<file path="src/rtl/seq11011_scan_ctrl.sv">
// Round-robin scan controller: serializes a granted word MSB-first into an embedded
// Moore "11011" non-overlapping detector, counts matches and pulses done.
module seq11011_scan_ctrl #(
  parameter int W  = 16,
  parameter int CW = 4
) (
  input  logic          clk,
  input  logic          rst,
  input  logic          req0,
  input  logic [W-1:0]  data0,
  input  logic          req1,
  input  logic [W-1:0]  data1,
  output logic          gnt0,
  output logic          gnt1,
  output logic          busy,
  output logic          ser_bit,
  output logic          d,
  output logic          done,
  output logic          owner,
  output logic [CW-1:0] count
);

  localparam int BW = $clog2(W + 1);

  localparam logic [1:0] ST_IDLE  = 2'd0;
  localparam logic [1:0] ST_SHIFT = 2'd1;
  localparam logic [1:0] ST_DONE  = 2'd2;

  localparam logic [2:0] S0 = 3'd0;
  localparam logic [2:0] S1 = 3'd1;
  localparam logic [2:0] S2 = 3'd2;
  localparam logic [2:0] S3 = 3'd3;
  localparam logic [2:0] S4 = 3'd4;
  localparam logic [2:0] S5 = 3'd5;

  logic [1:0]    state;
  logic [2:0]    det_state;
  logic [2:0]    det_next;
  logic [W-1:0]  shreg;
  logic [BW-1:0] bit_cnt;
  logic          last_served;
  logic          any_req;
  logic          pick1;

  // Requester 1 wins when alone, or when both ask and requester 0 was served last.
  always_comb begin
    any_req = req0 | req1;
    pick1   = req1 & (~req0 | ~last_served);
  end

  // NOTE: every variable assigned in always_comb gets a default first so no latch is inferred.
  always_comb begin
    det_next = S0;
    case (det_state)
      S0:      det_next = ser_bit ? S1 : S0;
      S1:      det_next = ser_bit ? S2 : S0;
      S2:      det_next = ser_bit ? S2 : S3;
      S3:      det_next = ser_bit ? S4 : S0;
      S4:      det_next = ser_bit ? S5 : S0;
      S5:      det_next = ser_bit ? S1 : S0;
      default: det_next = S0;
    endcase
  end

  assign ser_bit = (state == ST_SHIFT) ? shreg[W-1] : 1'b0;
  assign busy    = (state != ST_IDLE);
  assign done    = (state == ST_DONE);
  assign d       = (det_state == S5);

  // NOTE: sequential state uses non-blocking assignments only, so every register
  // samples the pre-edge values of its neighbours regardless of statement order.
  always_ff @(posedge clk or negedge rst) begin
    if (!rst) begin
      state       <= ST_IDLE;
      det_state   <= S0;
      shreg       <= '0;
      bit_cnt     <= '0;
      last_served <= 1'b1;
      owner       <= 1'b0;
      count       <= '0;
      gnt0        <= 1'b0;
      gnt1        <= 1'b0;
    end else begin
      gnt0 <= 1'b0;
      gnt1 <= 1'b0;
      case (state)
        ST_IDLE: begin
          if (any_req) begin
            shreg       <= pick1 ? data1 : data0;
            owner       <= pick1;
            last_served <= pick1;
            count       <= '0;
            bit_cnt     <= '0;
            det_state   <= S0;
            gnt0        <= ~pick1;
            gnt1        <= pick1;
            state       <= ST_SHIFT;
          end
        end
        ST_SHIFT: begin
          det_state <= det_next;
          shreg     <= {shreg[W-2:0], 1'b0};
          bit_cnt   <= bit_cnt + BW'(1);
          // Count saturates instead of wrapping.
          if (det_next == S5 && count != {CW{1'b1}})
            count <= count + CW'(1);
          if (bit_cnt == BW'(W - 1))
            state <= ST_DONE;
        end
        ST_DONE: begin
          state     <= ST_IDLE;
          det_state <= S0;
        end
        default: begin
          state     <= ST_IDLE;
          det_state <= S0;
        end
      endcase
    end
  end

endmodule

</file>
<file path="config.mk">
export PLATFORM = ihp-sg13g2
export DESIGN_NAME = seq11011_scan_ctrl
export DESIGN_NICKNAME = d
export VERILOG_FILES = /design/src/rtl/seq11011_scan_ctrl.sv
export SDC_FILE = /design/constraint.sdc
export NUM_CORES = 1
export LEC_CHECK = 0
export ABC_AREA = 1
export BUFFER_PORTS_ARGS = -buffer_cell sg13g2_buf_2
export CAP_MARGIN = 30
export CORE_UTILIZATION = 55
export CTS_CLUSTER_SIZE = 7
export DETAILED_ROUTE_END_ITERATION = 10
export PLACE_DENSITY = 0.82
export REMOVE_ABC_BUFFERS = 1
export SETUP_SLACK_MARGIN = 0.15
export SLEW_MARGIN = 0
export SYNTH_ARGS = -nofsm -noshare
export SYNTH_HDL_FRONTEND = slang
export SYNTH_SLANG_ARGS = --single-unit
</file>
<file path="constraint.sdc">
create_clock -name clk -period 2 [get_ports clk]
set_clock_uncertainty 0.1 [all_clocks]
set_input_delay 0.2 -clock clk [delete_from_list [all_inputs] [get_ports clk]]
set_output_delay 0.2 -clock clk [all_outputs]
set_load 0.01 [all_outputs]
</file>
==> results of run 1 <==
[power breakdown]
part           internal (W)  switching [W]  total (W)
registers           0.00130       0.000105    0.00140
logic              0.000280       0.000423   0.000703
clock network      0.000173       0.000160   0.000333
total               0.00175       0.000688    0.00244
[per-layer routing]
layer   up-vias  global-route usage, %  share of wire, %
Metal3       29                   10.8                41
Metal4        0                      0               2.3
Metal5        -                      0                 0
Metal2      736                   18.8                57
Metal1     1001                      -                 -
[flip-flops by register name, indices dropped and copies added (netlist names)]
name         count
shreg           16
last_served      1
owner            1
gnt0             1
bit_cnt          5
det_state        3
count            4
gnt1             1
state            2
[kinds of logic after synthesis]
| group | count (synthesis) | share of synthesized area [%] |
|---|---|---|
| flip-flops | 34 | 47.1 |
| AND/OR/NAND/NOR | 152 | 35.1 |
| buffers and inverters | 42 | 9.38 |
| AO/OA/AOI/OAI | 32 | 8.46 |
[worst max-delay path, cell delays in order, from the launching register on]
cell and delay [ps]:
dfrbpq_1 210, nor2_2 90, nand3b_1 200, nand2_2 130, buf_1 180, inv_2 80
o21ai_1 90
[worst paths after layout]
check | from | cells after the start | endpoint
worst min register to register | shreg[8] | 2 | shreg[8]
worst max register to register | state[1] | 6 | bit_cnt[2]
min in group clk | data1[0] | 4 | shreg[0]
worst max-delay path | state[1] | 6 | bit_cnt[2]
max in group asynchronous | rst | 3 | det_state[2]
worst min-delay path | rst | 1 | shreg[7]
[through the flow]
stage	setup slack [ps]	cells	hold WS, ps
5_1_grt	670	331	114
4_1_cts	772	331	114
2_1_floorplan	587	248	171
6_report	776	331	127
3_5_place_dp	698	316	183
3_3_place_gp	777	316	183
[synth_stat cells (all sizes together) (2+ instances only)]
master	instances
a21o	2
a21oi	5
buf	12
dfrbpq	34
inv	30
nand2	87
nand2b	5
nand3	40
nand3b	3
nor2	10
nor2b	2
nor3	4
o21ai	24
[final cells by class]
cell class | count | area, µm² | area share [%]
clock buffers | 9 | 131 | 3.17
clock inverters | 6 | 32.7 | 0.792
inverters | 30 | 176 | 4.27
multi-input cells | 184 | 1540 | 37.4
flip-flops and latches | 34 | 1670 | 40.4
repair buffers | 68 | 577 | 14.0
==> flow_summary.yaml, run 1 <==
finish:
  diodes: 0
  fillerInstances: 333
  final_common_cell: "nand2_1"
  finalNetCount: 363
  area_delta_synth_final_pct: 16.5
  final_cell_mix: "81 x nand2_1, 46 x buf_2, 40 x nand3_1, 34 x dfrbpq_1, 33 x inv_1"
  final_cell_area_mm2: 0.00412
  fin_util_pct: 68.4
  layout-drive-gt1-share_pct: 19.6
global_route:
  grt_usage_pct: 7.12
  antenna_found_initial: 0
  grt_overflow: 0
  grt_max_degree: 9
  grt_pass1_vias: 1779
  grt_pass1_wl_um: 10600
clock_network:
  post-cts-setup-buffer-count: 0
  insertion_delay_ps: 220
  cts_num_sinks: 34
  clockBufferDepth: 2
  clkTransAtPathRegs_ps: 40
  cts_made_buffers: 9
  cts_tree: "done"
  cts_resized: 0
  htreeDepth: 3
  cts_root_buf: "buf_4"
  cts.hold.buffers_added: 0
power_and_ir_drop:
  p_leak_nw: 133
  power_density_mw_per_mm2: 591
  irDropWorstVdd_mv: 3.39
  fin_total_pwr_w: 0.00244
sta:
  fin_crit_sh_pct: 61.2
  final_hold_viol_count: 0
  fmax_mhz: 817
  max-slew-margin-rel_pct: 85.5
  finalSetupViolations: 0
  fin_tns_setup_ps: 0
  drv_fanout: 0
  tightest_slew_ps: 363
  layout_min_cycle_time_ps: 1220
  rsz0062_at_grt: "false"
  drv_slew: 0
logic_synthesis:
  syn_inst: 260
  synth_warnings: 1
  netlist.top_cell.by_area: "dfrbpq_1"
  synth.cell_area_mm2: 0.00354
  synth_top_area_share_pct: 47.1
  synthTopCellsByArea: "dfrbpq_1 47%, nand2_1 17%, nand3_1 10%, o21ai_1 6.2%, inv_1 4.2%"
  synth-seq-cells: 34
  avgSynthCellArea_um2: 13.6
  synthFlopType: "dfrbpq_1"
  synth_cell_types: 22
  yosysSeqAreaShare_pct: 47.1
critical_path:
  crit_type: "flip-flop to flip-flop"
  critPathCaptureType: "flip-flop"
  crit_fanout: 7
  critPathLaunchType: "flip-flop"
  worstPathArrival_ps: 1210
  required_ps: 1990
  r2r_setup_slack_ps: 780
placement:
  io_buffer_count: 46
  placed_area_mm2: 0.00396
  place_congestion: 0.503
  dp_hpwl_um: 5320
routing:
  drtIter0Drc: 109
  drc: 0
  wl_metal3_um: 2700
  drt_wl_total_um: 6620
  postRouteAntennaNets: 0
  drt-pass1-iter-count: 4
  via_per_inst: 5.34
  wl_metal4_um: 152
  metal2_length_um: 3770
  num_vias: 1766
  wl_per_cell_um: 20.0
floorplan:
  die_w_um: 115
  row_count: 20
  die_area_mm2: 0.0133
  coreArea_mm2: 0.00602
  taps: 0
  io_pins: 47
  die_y_um: 115
  initial_core_util_pct: 58.7
status:
  run_status: "complete, no violations"
min_path:
  hp-class: "primary input to asynchronous set/reset pin"
run:
  maxCapViolCount: 0
No activity file was read; power rests on OpenSTA's default activity.
==> run 2: changes to the inputs <==
==> constraint.sdc (replaced) <==
create_clock -name clk -period 1.15 [get_ports clk]
set_clock_uncertainty 0.1 [all_clocks]
set_input_delay 0.115 -clock clk [delete_from_list [all_inputs] [get_ports clk]]
set_output_delay 0.115 -clock clk [all_outputs]
set_load 0.01 [all_outputs]
==> run 2 against run 1 <==
Critical path depth up 2. Power rose by 89%. Sequential power rose by 75%. Combinational power grew 120%. Cell count rose by 7.9%. Via count is 13% higher. Die area unchanged. Setup slack got worse by 650 ps. Final area is 10% higher. Sequential cell count unchanged.
==> flow_summary.yaml, run 2 (synthesis gave the netlist of run 1 again) <==
clock_network:
  cts.hold.buffers_added: 0
  htreeDepth: 3
  cts_num_sinks: 34
  cts_made_buffers: 9
  clkTransAtPathRegs_ps: 40
  clockBufferDepth: 2
  insertion_delay_ps: 220
  cts_root_buf: "buf_4"
  cts_tree: "done"
floorplan:
  initial_core_util_pct: 58.7
  die_area_mm2: 0.0133
  die_w_um: 115
  row_count: 20
  die_y_um: 115
  taps: 0
  coreArea_mm2: 0.00602
  io_pins: 47
routing:
  wl_metal3_um: 2920
  via_per_inst: 5.59
  drtIter0Drc: 116
  num_vias: 1995
  wl_metal4_um: 392
  metal2_length_um: 4050
  drt-pass1-iter-count: 4
  topRoutingLayerUsed: "Metal5"
  drt_wl_total_um: 7370
  postRouteAntennaNets: 0
  wl_per_cell_um: 20.7
  drc: 0
sta:
  fmax_mhz: 978
  max-slew-margin-rel_pct: 91.4
  postLayoutSetupSlackWorst_ps: 128
  final_hold_viol_count: 0
  timing.hold.ws_ps: 47.8
  drv_slew: 0
  rsz0062_at_grt: "true"
  fin_crit_sh_pct: 88.9
  finalSetupViolations: 0
  drv_fanout: 0
  tightest_slew_ps: 215
  layout_min_cycle_time_ps: 1020
placement:
  dp_cells: 325
  dp_worst_setup_slack_ps: 110
  io_buffer_count: 46
  dp_hpwl_um: 5140
  place_congestion: 0.497
critical_path:
  crit_fanout: 4
  cp-startpoint: "state[1]"
  worstPathArrival_ps: 1030
  crit_type: "flip-flop to flip-flop"
  critPathLaunchType: "flip-flop"
  critPathCaptureType: "flip-flop"
  reg2reg_from: "state[1]"
  required_ps: 1160
power_and_ir_drop:
  p_sw_w: 0.00132
  p_leak_nw: 127
  power_density_mw_per_mm2: 1020
  p_sw_share_pct: 28.7
  p_int_w: 0.00329
  power_frac_comb_pct: 34.1
  power.share.clock_pct: 12.7
  pwr-share-seq_pct: 53.2
  irDropWorstVdd_mv: 18.6
finish:
  diodes: 0
  layout-drive-gt1-share_pct: 29.4
  final_cell_mix: "76 x nand2_1, 54 x buf_2, 40 x nand3_1, 29 x dfrbpq_1, 29 x buf_1"
  fillerInstances: 254
  finalNetCount: 389
  final_common_cell: "nand2_1"
  top_regs: "shreg (16), bit_cnt (5), count (4)"
  regMostFlops: "shreg"
  fin_cells: 357
  area_delta_synth_final_pct: 28.3
  largest_reg_flops: 16
  fin_util_pct: 75.3
run:
  maxCapViolCount: 0
global_route:
  grt_pass1_vias: 1833
  grt_usage_pct: 7.05
  grt_max_degree: 9
  grt_overflow: 0
  antenna_found_initial: 0
  grt_pass1_wl_um: 10700
min_path:
  hp-class: "primary input to asynchronous set/reset pin"
status:
  run_status: "complete, no violations"
run 2: metrics by stage:
step | cell area (µm²) | setup TNS [ps] | total power, W
floorplan | 3380 | -3680 | 0.00324
detailed placement | 4040 | 0 | 0.00371
global route | 4540 | 0 | 0.00488
CTS | 4290 | 0 | 0.00437
global placement | 4040 | 0 | 0.00368
finish | 4540 | 0 | 0.00461
run 2: power groups by stage:
stage | sequential [W] | clock (W) | combinational, W
floorplan | 0.00243 | 0 | 0.000811
global placement | 0.00244 | 0 | 0.00124
detailed placement | 0.00245 | 0 | 0.00126
CTS | 0.00243 | 0.000594 | 0.00134
global route | 0.00249 | 0.000651 | 0.00174
finish | 0.00245 | 0.000585 | 0.00157
run 2: worst max-delay path: stages, from the launching register on:
cell and delay, ps:
dfrbpq_2 200, inv_4 40, nand3_1 90, buf_4 110, nor2_2 80, nand2_2 80, buf_2 100, nand3_1 40
nand2_1 50
run 2: path summary, 6_finish.rpt:
check | to | slack [ps] | cells after the start
max | count[3] | 130 | 8
min | shreg[4] | 50 | 1
max reg2reg | count[3] | 130 | 8
min reg2reg | shreg[9] | 200 | 2
max in group asynchronous | bit_cnt[1] | 610 | 2
min in group clk | shreg[0] | 50 | 4
run 2: area by class of cell:
cell class	count	area, µm²	share of cell area (%)
clock inverter	6	32.7	0.720
sequential	34	1670	36.9
multi-input combinational	184	1590	35.1
clock buffer	9	131	2.88
inverter	30	200	4.40
timing repair buffer	94	905	20.0
run 2: what timing repair did:
item,CTS,global route
pin swaps,3,8
cloned,0,0
resized for setup,7,33
setup buffers,4,13
setup endpoints to repair,20,31
run 2: layer usage:
layer,GRT usage (%),up-vias
Metal5,0,-
Metal1,-,1048
Metal2,18.2,869
Metal3,10.9,75
Metal4,0.106,3
==> run 3: changes to the inputs <==
--- a/config.mk
+++ b/config.mk
@@ -8,10 +8,10 @@
 export ABC_AREA = 1
 export BUFFER_PORTS_ARGS = -buffer_cell sg13g2_buf_2
 export CAP_MARGIN = 30
-export CORE_UTILIZATION = 55
+export CORE_UTILIZATION = 45
 export CTS_CLUSTER_SIZE = 7
 export DETAILED_ROUTE_END_ITERATION = 10
-export PLACE_DENSITY = 0.82
+export PLACE_DENSITY = 0.69
 export REMOVE_ABC_BUFFERS = 1
 export SETUP_SLACK_MARGIN = 0.15
 export SLEW_MARGIN = 0
==> run 3 against run 2 <==
Sequential share of layout area up 0.27 points. Routed wire length shrank 2.8%. Power is 2.2% lower. Via count down 4.1%. Hold slack got worse by 6.3 ps. Sequential power is essentially flat. Cell count up 0.56%. Global-route usage shrank 0.60 points. Die area is 15% higher. Sequential cell count is the same. Non-clock buffer count up 2.
==> flow_summary.yaml, run 3 (synthesis gave the netlist of run 1 again) <==
sta:
  tightest_slew_ps: 222
  fmax_mhz: 976
  layout_min_cycle_time_ps: 1020
  finalSetupViolations: 0
  drv_slew: 0
  rsz0062_at_grt: "true"
  final_hold_viol_count: 0
  timing.hold.ws_ps: 41.5
  fin_crit_sh_pct: 89.1
  fin_tns_setup_ps: 0
  drv_fanout: 0
  max-slew-margin-rel_pct: 91.1
critical_path:
  cp-startpoint: "state[1]"
  crit_type: "flip-flop to flip-flop"
  critPathLaunchType: "flip-flop"
  critPathCaptureType: "flip-flop"
  worstPathArrival_ps: 1020
  crit_fanout: 3
  required_ps: 1150
  reg2reg_from: "state[1]"
clock_network:
  cts_made_buffers: 9
  cts_num_sinks: 34
  clockBufferDepth: 2
  cts_tree: "done"
  clkTransAtPathRegs_ps: 50
  cts.hold.buffers_added: 0
  cts_root_buf: "buf_4"
  insertion_delay_ps: 230
  htreeDepth: 3
global_route:
  grt_pass1_wl_um: 11100
  grt_usage_pct: 6.45
  grt_pass1_vias: 1881
  grt_max_degree: 9
  antenna_found_initial: 0
  grt_overflow: 0
routing:
  drt-pass1-iter-count: 4
  via_per_inst: 5.33
  wl_per_cell_um: 20.0
  metal2_length_um: 4080
  topRoutingLayerUsed: "Metal4"
  postRouteAntennaNets: 0
  drc: 0
  wl_metal3_um: 3010
  num_vias: 1913
  wl_metal4_um: 76
  drt_wl_total_um: 7170
  drtIter0Drc: 62
power_and_ir_drop:
  p_leak_nw: 220
  power_density_mw_per_mm2: 1000
  irDropWorstVdd_mv: 6.43
finish:
  fin_util_pct: 58.6
  finalNetCount: 391
  final_cell_mix: "73 x nand2_1, 57 x buf_2, 40 x nand3_1, 31 x inv_1, 30 x dfrbpq_1"
  regMostFlops: "shreg"
  top_regs: "shreg (16), bit_cnt (5), count (4)"
  final_common_cell: "nand2_1"
  fin_cells: 359
  layout-drive-gt1-share_pct: 28.7
  diodes: 0
  largest_reg_flops: 16
  area_delta_synth_final_pct: 27.2
placement:
  dp_cells: 324
  dp_hpwl_um: 5320
  io_buffer_count: 46
  place_congestion: 0.489
floorplan:
  io_pins: 47
  row_count: 23
  coreArea_mm2: 0.00768
  taps: 0
  die_y_um: 124
  die_area_mm2: 0.0153
  die_w_um: 124
  initial_core_util_pct: 46.1
min_path:
  hp-class: "primary input to flip-flop"
  hp-start: "data1[0]"
status:
  run_status: "complete, no violations"
run:
  maxCapViolCount: 0
run 3: power breakdown:
part           internal, W  total, W  switching [W]
clock             0.000302  0.000602       0.000299
sequential         0.00226   0.00244       0.000174
combinational     0.000674   0.00147       0.000798
run 3: worst paths after layout:
check	end	slack (ps)	cells after the start
setup / recovery	det_state[0]	130	8
hold / removal	shreg[0]	40	4
setup reg to reg	det_state[0]	130	8
hold reg to reg	shreg[10]	190	2
max in group asynchronous	gnt1	630	2
min in group asynchronous	shreg[8]	160	2
run 3: repair_timing:
item                                    4_1_cts  5_1_grt
setup buffers                                 7       13
endpoints found under the setup margin       18       28
resized for setup                             8       26
pin swaps                                     2       21
run 3: cell type report:
| cell class | instances | area (µm²) |
|---|---|---|
| fill | 453 | 3180 |
| sequential | 34 | 1670 |
| clock inverter | 6 | 32.7 |
| clock buffer | 9 | 131 |
| inverter | 30 | 180 |
| multi-input combinational | 184 | 1580 |
| timing repair buffer | 96 | 900 |
run 3: stage by stage:
step                      total power (W)  setup WS (ps)  area [µm²]
after detailed placement          0.00372           17.9        4050
after CTS                         0.00441            142        4290
after global placement            0.00369           70.7        4050
after floorplan                   0.00324           -263        3380
final                             0.00451            125        4500
after global routing              0.00481           67.9        4500
run 3: per-layer routing:
layer | vias up | track usage, %
Metal4 | 0 | 0
Metal2 | 833 | 16.7
Metal5 | - | 0
Metal3 | 26 | 9.95
Metal1 | 1054 | -
run 3: critical path: stages (launching register included):
cell	delay [ps]
dfrbpq_2	200
inv_4	30
nand3_1	160
buf_1	110
buf_1	60
buf_1	60
o21ai_1	40
nand3_1	80
o21ai_1	50
